--- config.mk ---
export PLATFORM = asap7
export DESIGN_NAME = instr_fetch_unit
export DESIGN_NICKNAME = d
export VERILOG_FILES = /design/src/rtl/instr_fetch_unit.sv
export SDC_FILE = /design/constraint.sdc
export NUM_CORES = 1
export LEC_CHECK = 0
export ABC_AREA = 0
export BUFFER_PORTS_ARGS = -buffer_cell BUFx2_ASAP7_75t_R
export CELL_PAD_IN_SITES_DETAIL_PLACEMENT = 0
export CELL_PAD_IN_SITES_GLOBAL_PLACEMENT = 2
export CORE_MARGIN = 0.75
export CORE_UTILIZATION = 30
export CORNER = BC
export CTS_BUF_LIST = BUFx16f_ASAP7_75t_R
export DETAILED_ROUTE_END_ITERATION = 12
export PLACE_DENSITY_LB_ADDON = 0.15
export SETUP_SLACK_MARGIN = 15.0
export SLEW_MARGIN = 20
export SYNTH_ARGS = -nofsm -noshare
export SYNTH_HDL_FRONTEND = slang
export SYNTH_SLANG_ARGS = --single-unit
export TNS_END_PERCENT = 30
--- constraint.sdc ---
# times in ps, capacitances in fF
create_clock -name clk -period 560 [get_ports clk]
set_clock_uncertainty 20 [all_clocks]
set_input_delay 0 -clock clk [delete_from_list [all_inputs] [get_ports clk]]
set_output_delay 0 -clock clk [all_outputs]
set_load 0.5 [all_outputs]
--- src/rtl/instr_fetch_unit.sv ---
// Instruction fetch stage: owns the PC, runs a single-outstanding imem handshake,
// holds each fetched word until decode accepts it and applies execute redirects.
module instr_fetch_unit #(
    parameter logic [31:0] RESET_PC = 32'h0000_0000
) (
    input  logic        clk,
    input  logic        rst,
    output logic        imem_req,
    output logic [31:0] imem_addr,
    input  logic        imem_ready,
    input  logic        imem_rvalid,
    input  logic [31:0] imem_rdata,
    output logic        instr_valid,
    input  logic        id_ready,
    output logic [31:0] instr,
    output logic [31:0] instr_pc,
    output logic [31:0] pc_plus4,
    output logic [6:0]  op,
    output logic [2:0]  funct3,
    output logic        funct7,
    input  logic        PCSrc,
    input  logic [31:0] PCTarget
);

    localparam logic [31:0] ResetPcAligned = RESET_PC & 32'hFFFF_FFFC;
    localparam logic [31:0] NopInstr       = 32'h0000_0013;

    typedef enum logic [1:0] {StIdle, StReq, StWait, StHold} state_e;

    state_e      state_q, state_d;
    logic [31:0] pc_q, pc_d;
    logic        kill_q, kill_d;
    logic [31:0] instr_q, instr_d;
    logic [31:0] instr_pc_q, instr_pc_d;
    logic [31:0] target;

    assign target = PCTarget & 32'hFFFF_FFFC;

    always_ff @(posedge clk or negedge rst) begin
        if (!rst) begin
            state_q    <= StIdle;
            pc_q       <= ResetPcAligned;
            kill_q     <= 1'b0;
            instr_q    <= NopInstr;
            instr_pc_q <= ResetPcAligned;
        end else begin
            state_q    <= state_d;
            pc_q       <= pc_d;
            kill_q     <= kill_d;
            instr_q    <= instr_d;
            instr_pc_q <= instr_pc_d;
        end
    end

    always_comb begin
        state_d    = state_q;
        pc_d       = pc_q;
        kill_d     = kill_q;
        instr_d    = instr_q;
        instr_pc_d = instr_pc_q;

        unique case (state_q)
            StIdle: begin
                state_d = StReq;
                pc_d    = PCSrc ? target : ResetPcAligned;
            end
            StReq: begin
                if (PCSrc) begin
                    pc_d = target;
                end
                if (imem_ready) begin
                    state_d = StWait;
                    // Accepted request is for the old PC; its response must be discarded.
                    kill_d  = PCSrc;
                end
            end
            StWait: begin
                if (PCSrc) begin
                    pc_d   = target;
                    kill_d = 1'b1;
                end
                if (imem_rvalid) begin
                    if (kill_q || PCSrc) begin
                        kill_d  = 1'b0;
                        state_d = StReq;
                    end else begin
                        instr_d    = imem_rdata;
                        instr_pc_d = pc_q;
                        state_d    = StHold;
                    end
                end
            end
            StHold: begin
                if (PCSrc) begin
                    pc_d    = target;
                    state_d = StReq;
                end else if (id_ready) begin
                    pc_d    = instr_pc_q + 32'd4;
                    state_d = StReq;
                end
            end
            default: begin
                state_d = StIdle;
            end
        endcase
    end

    // All handshake outputs decode directly from flops.
    assign imem_req    = (state_q == StReq);
    assign imem_addr   = pc_q;
    assign instr_valid = (state_q == StHold);
    assign instr       = instr_q;
    assign instr_pc    = instr_pc_q;
    assign pc_plus4    = instr_pc_q + 32'd4;
    assign op          = instr_q[6:0];
    assign funct3      = instr_q[14:12];
    assign funct7      = instr_q[30];

endmodule

==> results of run 1 <==
[per-stage QoR]
| step | hold slack (ps) | setup WS, ps | area, um2 | utilization (%) |
|---|---|---|---|---|
| 6_report | -2.43 | 215 | 118 | 47.6 |
| 4_1_cts | -33.7 | 218 | 112 | 45.4 |
| 3_5_place_dp | -9.58 | 239 | 95.0 | 38.5 |
| 5_1_grt | 0.849 | 203 | 118 | 47.6 |
| 3_3_place_gp | -9.87 | 244 | 94.7 | 38.4 |
| 2_1_floorplan | -45.8 | 305 | 79.2 | - |
[routing by layer]
metal  global-route usage, %  up-vias
M3                      16.4      394
M2                      19.0     3805
M5                      2.72        0
M7                         0        -
M1                         -     2671
M6                         0        0
M4                      2.29      118
[flip-flops by register name, summed over array words and instances, names as in the netlist]
register and cells:
imem_addr 32, instr 32, instr_pc 32, kill_q 1
state_q 2
[cell families after synthesis]
| family | Yosys count | synth area share [%] |
|---|---|---|
| xor+xnor | 15 | 3.29 |
| other cells | 1 | 0.0584 |
| buf+inv | 144 | 10.2 |
| compound gates | 133 | 20.0 |
| simple gates | 135 | 16.4 |
| flops | 99 | 50.1 |
[worst min-delay path, stage by stage]
cell     delay [ps]
BUFx2            26
AO221x1          24
BUFx2            13
[Yosys cell counts (all sizes together)]
master | count | area, um2
OR3 | 14 | 1.22
AO221 | 13 | 1.90
AO31 | 1 | 0.233
AND3 | 6 | 0.525
OR4 | 9 | 0.919
BUF | 42 | 3.21
NOR2 | 3 | 0.262
AOI21 | 4 | 0.467
AOI211 | 2 | 0.350
XNOR2 | 14 | 2.30
AO32 | 5 | 0.583
NAND2 | 38 | 3.32
DFFASRHQN | 99 | 37.5
AOI22 | 1 | 0.146
AO22 | 1 | 0.131
AND4 | 1 | 0.102
XOR2 | 1 | 0.160
NOR3 | 2 | 0.321
OR5 | 5 | 0.583
AO21 | 45 | 3.94
OAI21 | 7 | 0.816
INV | 102 | 4.46
OR2 | 6 | 0.525
OA21 | 42 | 4.29
AO222 | 12 | 2.10
AND2 | 51 | 4.46
TIEHI | 1 | 0.0437
[cells in the final DEF (no fill, tap or decap), types with 3 or more instances in the layout]
| master | n |
|---|---|
| BUFx2 | 462 |
| INVx1 | 103 |
| DFFASRHQNx1 | 99 |
| TIEHIx1 | 99 |
| AND2x2 | 51 |
| AO21x1 | 45 |
| OA21x2 | 42 |
| NAND2x1 | 38 |
| OR3x1 | 14 |
| AO221x1 | 13 |
| AO222x2 | 12 |
| BUFx16f | 11 |
| XNOR2x2 | 10 |
| OR4x1 | 9 |
| OAI21x1 | 7 |
| OR2x2 | 6 |
| AND3x1 | 6 |
| AO32x1 | 5 |
| OR5x1 | 4 |
| XNOR2x1 | 4 |
| AOI21x1 | 4 |
| NOR2x1 | 3 |
| INVx5 | 3 |
[worst paths after layout]
check,start,end
min in group asynchronous,rst,instr[20]
min reg2reg,imem_addr[26],instr_pc[26]
max in group asynchronous,rst,imem_addr[19]
max reg2reg,instr_pc[2],imem_addr[28]
min,PCSrc,imem_addr[18]
max,instr_pc[2],pc_plus4[27]
[final cells by class]
class	instances	area share [%]
clock buffers	9	2.46
clock inverters	7	0.459
inverters	102	3.79
multi-input cells	283	25.2
flip-flops and latches	99	31.9
well taps	116	2.88
tie cells	99	3.68
repair buffers	468	29.6
[power by group]
group	total [mW]	internal, mW	switching, mW
clock network	0.266	0.152	0.114
registers	0.513	0.419	0.0937
logic	0.833	0.502	0.331
[timing repair]
| item | CTS | global route |
|---|---|---|
| hold buffers | 187 | 67 |
| setup endpoints to repair | 0 | 0 |
| endpoints found under the hold margin | 115 | 102 |
| setup buffers | 0 | 0 |
==> impl_metrics.tcl, run 1 <==
set metrics [dict create \
    seq_area_frac_synth_pct 50.1 \
    top_layer "M5" \
    path_clk_slew_ps 12 \
    io_buffers 208 \
    arrival_ps 325 \
    wirelength_um 2110 \
    boundaryPins 211 \
    fp-row-count 58 \
    finalSetupTns_ps 0 \
    hold_depth 3 \
    fp.dieH_um 17.3 \
    cts_sinks 99 \
    drv_cap 0 \
    setup-violations-final 0 \
    htreeDepth 3 \
    m3_length_um 1010 \
    crit_buf_inv 1 \
    peakVddDrop_v 0.00331 \
    max_stage_delay_ps 73 \
    wl_m2_um 860 \
    synth-seq-cells 99 \
    maxSlewViolCount 0 \
    grt_max_degree 73 \
    max_slew_margin_pct 45.9 \
    min_period_ps 345 \
    violations "negative hold slack" \
    fmax_ghz 2.90 \
    cts-resized-gates 0 \
    grt_setup_unrepaired "no" \
    grt_pass1_vias 6580 \
    grt_pass1_wl_um 3220 \
    worstPathCellList "OR5x1 -> OR3x1 -> OR3x1 -> OAI21x1 -> AND2x2 -> BUFx2" \
    status "finished with violations" \
    root_buffer "BUFx16f" \
    min_period_over_period_pct 61.6 \
    instances_no_fill 1183 \
    cts-buffers-inserted 9 \
    area_growth_pct 57.0 \
    start_util_pct 30.3 \
    coreArea_um2 247 \
    gp_congestion 0.556 \
    dp.cells 911 \
    power_per_cell_area_nw_per_um2 13700 \
    dr_wl_m4_um 152 \
    multiInputGateArea_um2 29.7 \
    antenna_cells 0 \
    r2r_slack_ps 228 \
    hold_viol_final 5 \
    crit_path_frequent_cell "OR3x1" \
    path_depth 6 \
    gr-total-overflow 0 \
    dp_hpwl_um 1420 \
    fillers 1374 \
    synthCells 527 \
    hold_path_class "in2reg" \
    drt_iter0_drc 114 \
    cp_data_required_time_ps 540 \
    vias_per_cell 5.91 \
    critPathKind "reg2out" \
    cpMaxStageDelayCell "OR3x1" \
    worst_pin_slew_ps 173 \
    ant_nets 0 \
    fp.dieW_um 17.3 \
    clk_path_buf_depth 2 \
    crit_path_end_kind "output port" \
    final_nets 1132 \
    synth.avg_cell_area_um2 0.142 \
    ff2ff_path_depth 6 \
    synth_cell_types 31 \
    power.total_mw 1.61 \
    regArea_um2 37.5 \
    start_kind "register" \
    drtPass1Iterations 3 \
    route.detailed.drc 0 \
    path_max_fanout 20 \
    cts_tree "done" \
    crit_family "simple AND/OR/NAND/NOR gates" \
    die_area_um2 299 \
    wl_per_cell_um 1.78 \
    vias 6988 \
    drive_gt1_share_pct 56.9 \
    whs_ps -2.43 \
    p_leak_nw 61.0 \
    grtUsageTotal_pct 8.26 \
    ys_warn_count 1 \
    syn_area_um2 74.9 \
    clk_latency_ps 40 \
]
Note: power is estimated with default switching activity, not from simulation.
==> run 2: changes to the inputs <==
--- a/config.mk
+++ b/config.mk
@@ -5,7 +5,7 @@
 export SDC_FILE = /design/constraint.sdc
 export NUM_CORES = 1
 export LEC_CHECK = 0
-export ABC_AREA = 0
+export ABC_AREA = 1
 export BUFFER_PORTS_ARGS = -buffer_cell BUFx2_ASAP7_75t_R
 export CELL_PAD_IN_SITES_DETAIL_PLACEMENT = 0
 export CELL_PAD_IN_SITES_GLOBAL_PLACEMENT = 2
==> constraint.sdc (replaced) <==
# times in ps, capacitances in fF
create_clock -name clk -period 340 [get_ports clk]
set_clock_uncertainty 20 [all_clocks]
set_input_delay 0 -clock clk [delete_from_list [all_inputs] [get_ports clk]]
set_output_delay 0 -clock clk [all_outputs]
set_load 0.5 [all_outputs]
==> impl_metrics.tcl, run 2 <==
set metrics [dict create \
    max_stage_delay_ps 56 \
    worst_pin_slew_ps 122 \
    crit_buf_inv 4 \
    drv_cap 0 \
    syn_area_um2 88.3 \
    gp_congestion 0.548 \
    swShare_pct 38.0 \
    dp.cells 1065 \
    coreArea_um2 291 \
    io_buffers 208 \
    net-switching-power_mw 1.05 \
    fp-row-count 63 \
    m4_usage_pct 2.77 \
    gr-total-overflow 0 \
    worstPathCellList "INVx1 -> NAND2x1 -> AO21x2 -> AND2x4 -> INVx4 -> AOI21x1 -> BUFx2 -> AOI21x1 -> BUFx2" \
    finalSetupTns_ps 0 \
    reg2reg_from "state_q[0]" \
    fin_util_pct 45.1 \
    status "finished with violations" \
    r2r_slack_ps 29 \
    cts-buffers-inserted 9 \
    synth_most_common_cell "INVx1" \
    async_flop_share_pct 100 \
    crit_family "buffers and inverters" \
    clkPwrFrac_pct 16.1 \
    cts_tree "done" \
    synth-seq-cells 99 \
    fp.dieW_um 18.7 \
    grt-busiest-layer "M2" \
    fp.dieH_um 18.7 \
    setup-violations-final 0 \
    worstHoldEndpoint "imem_addr[11]" \
    setup_ws_ps 28.9 \
    combPwrFrac_pct 52.3 \
    synth_cell_types 29 \
    cts_setup_buffers 0 \
    root_buffer "BUFx16f" \
    yosys-top-cells-area "DFFASRHQNx1 42%, NOR2x1 9.5%, AO21x1 7.4%" \
    violations "negative hold slack" \
    final_common_cell "BUFx2" \
    drive_gt1_share_pct 45.4 \
    hold_depth 7 \
    die_area_um2 348 \
    p_int_mw 1.72 \
    synth_top_area_share_pct 42.5 \
    hold_viol_final 1 \
    min_period_ps 311 \
    path_clk_slew_ps 15 \
    multiInputGateArea_um2 41.9 \
    regArea_um2 37.5 \
    cts_sinks 99 \
    seq_area_frac_synth_pct 42.5 \
    final_nets 1282 \
    vias 7837 \
    drtPass1Iterations 3 \
    cpMaxStageDelayCell "DFFASRHQNx1" \
    vias_per_cell 5.84 \
    grt_max_degree 46 \
    maxSlewViolCount 0 \
    worstReg2RegEnd "imem_addr[30]" \
    start_kind "register" \
    fillers 1744 \
    cts-resized-gates 0 \
    arrival_ps 315 \
    yosys-top-cells-count "111 x INVx1, 99 x DFFASRHQNx1, 96 x NOR2x1" \
    area_growth_pct 48.5 \
    whs_ps -1.34 \
    min_from "PCTarget[11]" \
    ys_warn_count 1 \
    start_util_pct 30.3 \
    p_leak_nw 64.1 \
    grt_setup_unrepaired "no" \
    synth.avg_cell_area_um2 0.133 \
    seqPwrFrac_pct 31.6 \
    wl_per_cell_um 1.82 \
    grt_pass1_vias 7485 \
    m2_usage_pct 20.5 \
    grtUsageTotal_pct 8.58 \
    hold_path_class "in2reg" \
    path_max_fanout 34 \
    clk_path_buf_depth 2 \
    min_period_over_period_pct 91.5 \
    dpl_worst_slack_ps 63.9 \
    instances_no_fill 1343 \
    power_per_cell_area_nw_per_um2 21100 \
    synthCells 666 \
    clk_latency_ps 41 \
    cp_data_required_time_ps 344 \
    ff2ff_path_depth 9 \
    boundaryPins 211 \
    route.detailed.drc 0 \
    peakVddDrop_v 0.00496 \
    ant_nets 0 \
    max_slew_margin_pct 62.0 \
    antenna_cells 0 \
    final_cell_mix "470 x BUFx2, 113 x INVx1, 99 x DFFASRHQNx1, 99 x TIEHIx1, 96 x NOR2x1" \
    wirelength_um 2450 \
    grt_pass1_wl_um 3750 \
    m3_usage_pct 16.7 \
    dp_hpwl_um 1690 \
    crit_path_end_kind "register" \
    fmax_ghz 3.21 \
    drt_iter0_drc 108 \
    critPathKind "reg2reg" \
    synth_area_leader_cell "DFFASRHQNx1" \
    htreeDepth 3 \
    ys.flop_type "DFFASRHQNx1" \
]
## run 2: cell count changes after synthesis, sizes merged, moves of 11 or more
| cell | previous run | this run |
|---|---|---|
| NAND2 | 38 | 58 |
| XOR2 | 1 | 14 |
| OR3 | 14 | 0 |
| AND3 | 6 | 38 |
| AO221 | 13 | 1 |
| AO222 | 12 | 0 |
| XNOR2 | 14 | 0 |
| OA21 | 42 | 1 |
| OAI21 | 7 | 18 |
| INV | 102 | 116 |
| AND2 | 51 | 16 |
| NOR2 | 3 | 102 |
| AOI21 | 4 | 46 |
| AO21 | 45 | 76 |
## run 2: power groups by stage
stage | logic (mW) | clock network, mW | registers [mW]
after CTS | 1.43 | 0.451 | 0.878
after detailed placement | 1.20 | 0 | 0.885
after floorplan | 0.809 | 0 | 0.863
after global routing | 1.53 | 0.465 | 0.890
final | 1.45 | 0.444 | 0.875
after global placement | 1.20 | 0 | 0.887
## run 2: cell families (layout without fill, tap and decap cells)
family / after synthesis / in the layout / synth area share, %
flops: 99 / 99 / 42.5
compound gates: 157 / 157 / 18.9
xor+xnor: 14 / 14 / 2.56
other cells: 1 / 99 / 0.0495
simple gates: 237 / 237 / 25.9
buf+inv: 158 / 611 / 10.1
## run 2: tightest hold or removal path: stages
cell,delay [ps]
BUFx2,10
BUFx2,12
BUFx2,13
AOI21x1,7
BUFx2,13
AOI22x1,6
BUFx2,13
## run 2: layout make-up
class                   instances  share of cell area (%)
flip-flops and latches         99                    28.6
tie cells                      99                    3.30
multi-input cells             408                    31.9
repair buffers                479                    26.8
inverters                     116                    3.94
clock buffers                   9                    2.20
clock inverters                 7                   0.411
well taps                     126                    2.80
## run 2: what timing repair did
item / 4_1_cts / 5_1_grt
endpoints found under the setup margin: 0 / 0
hold buffers: 217 / 45
endpoints found under the hold margin: 122 / 19
## run 2: how the worst max path moves through the flow
stage	start	endpoint	slack [ps]	depth (start not counted)
after global placement	state_q[0]	imem_addr[12]	65	7
after CTS	state_q[0]	imem_addr[12]	36	9
after global routing	state_q[0]	imem_addr[28]	17	9
after floorplan	instr_pc[2]	imem_addr[21]	127	8
final	state_q[0]	imem_addr[30]	29	9
after detailed placement	state_q[0]	imem_addr[13]	64	7
## run 2: through the flow
stage / total power [mW] / cell area, um2 / hold slack [ps]
floorplan: 1.67 / 92.6 / -45.8
global placement: 2.08 / 109 / -6.99
detailed placement: 2.08 / 109 / -7.50
CTS: 2.76 / 128 / -38.9
global route: 2.89 / 131 / 0.0175
finish: 2.77 / 131 / -1.34
## run 2: routing by layer
layer / share of wire, % / routed length [um] / vias to the layer above
M7: 0 / 0 / -
M6: 0 / 0 / 0
M5: 3.5 / 85 / 0
M4: 7.1 / 173 / 124
M3: 46 / 1140 / 346
M2: 43 / 1050 / 4306
M1: - / - / 3061
==> run 3: changes to the inputs <==
--- a/config.mk
+++ b/config.mk
@@ -6,11 +6,11 @@
 export NUM_CORES = 1
 export LEC_CHECK = 0
 export ABC_AREA = 1
-export BUFFER_PORTS_ARGS = -buffer_cell BUFx2_ASAP7_75t_R
+export BUFFER_PORTS_ARGS = -buffer_cell BUFx3_ASAP7_75t_R
 export CELL_PAD_IN_SITES_DETAIL_PLACEMENT = 0
-export CELL_PAD_IN_SITES_GLOBAL_PLACEMENT = 2
+export CELL_PAD_IN_SITES_GLOBAL_PLACEMENT = 1
 export CORE_MARGIN = 0.75
-export CORE_UTILIZATION = 30
+export CORE_UTILIZATION = 41
 export CORNER = BC
 export CTS_BUF_LIST = BUFx16f_ASAP7_75t_R
 export DETAILED_ROUTE_END_ITERATION = 12
==> impl_metrics.tcl, run 3 (same netlist as run 2, synthesis figures left out) <==
set metrics [dict create \
    fp-row-count 54 \
    final_common_cell "BUFx2" \
    io_buffers 208 \
    setup-violations-final 0 \
    fillers 1280 \
    arrival_ps 309 \
    whs_ps -0.295 \
    p_leak_nw 68.5 \
    worstPathCellList "INVx1 -> NAND2x1 -> AO21x2 -> AND2x4 -> INVx4 -> AOI21x1 -> BUFx2 -> AOI21x1 -> BUFx2" \
    crit_path_end_kind "register" \
    hold_path_class "in2reg" \
    boundaryPins 211 \
    die_area_um2 262 \
    regArea_um2 37.5 \
    ant_nets 0 \
    peakVddDrop_v 0.00502 \
    gr-total-overflow 0 \
    vias 7838 \
    drv_cap 0 \
    clk_latency_ps 39 \
    drive_gt1_share_pct 45.4 \
    fin_util_pct 62.6 \
    route.detailed.drc 0 \
    cts-buffers-inserted 9 \
    vias_per_cell 5.92 \
    status "finished with violations" \
    finalSetupTns_ps 0 \
    drtPass1Iterations 4 \
    cts_tree "done" \
    multiInputGateArea_um2 41.9 \
    cpMaxStageDelayCell "DFFASRHQNx1" \
    cts_sinks 99 \
    fp.dieW_um 16.2 \
    grt_max_degree 70 \
    grtUsageTotal_pct 10.7 \
    dp_hpwl_um 1560 \
    antenna_cells 0 \
    start_util_pct 41.4 \
    drt_iter0_drc 160 \
    grt_setup_unrepaired "no" \
    min_period_ps 305 \
    max_slew_margin_pct 42.8 \
    grt_pass1_vias 7465 \
    fp.dieH_um 16.2 \
    cp_data_required_time_ps 344 \
    path_clk_slew_ps 12 \
    fin_area_um2 133 \
    gp_congestion 0.553 \
    root_buffer "BUFx16f" \
    crit_family "buffers and inverters" \
    htreeDepth 3 \
    area_growth_pct 51.1 \
    power.total_mw 2.89 \
    start_kind "register" \
    final_nets 1280 \
    power_per_cell_area_nw_per_um2 21700 \
    max_stage_delay_ps 56 \
    clk_path_buf_depth 2 \
    violations "negative hold slack" \
    grt_pass1_wl_um 3610 \
    path_max_fanout 34 \
    hold_viol_final 3 \
    wirelength_um 2350 \
    crit_buf_inv 4 \
    min_period_over_period_pct 89.6 \
    wl_per_cell_um 1.77 \
    placed_cell_area_um2 111 \
    coreArea_um2 213 \
    fmax_ghz 3.28 \
    final_cell_mix "262 x BUFx2, 213 x BUFx3, 112 x INVx1, 99 x DFFASRHQNx1, 99 x TIEHIx1" \
    worst_pin_slew_ps 183 \
    maxSlewViolCount 0 \
    critPathKind "reg2reg" \
]
## run 3: final timing paths
check / slack, ps / to / start / cells past startpoint
max in group asynchronous: 221 / instr_pc[21] / rst / 6
hold reg to reg: 29 / instr[31] / instr[31] / 2
hold / removal: -0.3 / imem_addr[13] / PCTarget[13] / 7
min in group asynchronous: 3 / imem_addr[28] / rst / 6
setup / recovery: 35 / imem_addr[20] / state_q[0] / 9
setup reg to reg: 35 / imem_addr[20] / state_q[0] / 9
## run 3: report_power, final
group | total, mW | leakage [nW] | switching, mW | internal [mW]
registers | 0.879 | 11.0 | 0.184 | 0.695
clock network | 0.440 | 3.31 | 0.189 | 0.251
logic | 1.57 | 54.1 | 0.691 | 0.880
total | 2.89 | 68.5 | 1.06 | 1.83
## run 3: metrics by stage
| stage | instances | worst slack (ps) |
|---|---|---|
| floorplan | 764 | 127 |
| CTS | 1277 | 41.8 |
| detailed placement | 1045 | 68.9 |
| finish | 1323 | 35.2 |
| global route | 1323 | 24.8 |
| global placement | 1045 | 70.2 |
## run 3: cell type report
class	instances	area share [%]
multi-input combinational	408	31.4
tie	99	3.24
timing repair buffer	477	28.5
inverter	116	3.88
sequential	99	28.1
clock inverter	7	0.404
clock buffer	9	2.16
tap	108	2.36
## run 3: worst min-delay path: stages
cell and delay [ps]:
BUFx2 11, BUFx3 11, BUFx2 13, AOI21x1 7, BUFx2 13, AOI22x1 6, BUFx2 13
## run 3: routing by layer
metal / track usage, % / wire length (um) / share of wire, % / vias up
M4: 3.11 / 225 / 9.6 / 121
M2: 24.2 / 877 / 37 / 4218
M3: 22.2 / 1160 / 49 / 442
M1: - / - / - / 3057
M6: 0 / 0 / 0 / 0
M7: 0 / 0 / 0 / -
M5: 2.99 / 85 / 3.6 / 0
## run 3: timing repair
action,4_1_cts,5_1_grt
hold buffers,216,46
hold endpoints to repair,133,81
setup buffers,0,0
resized for setup,0,0
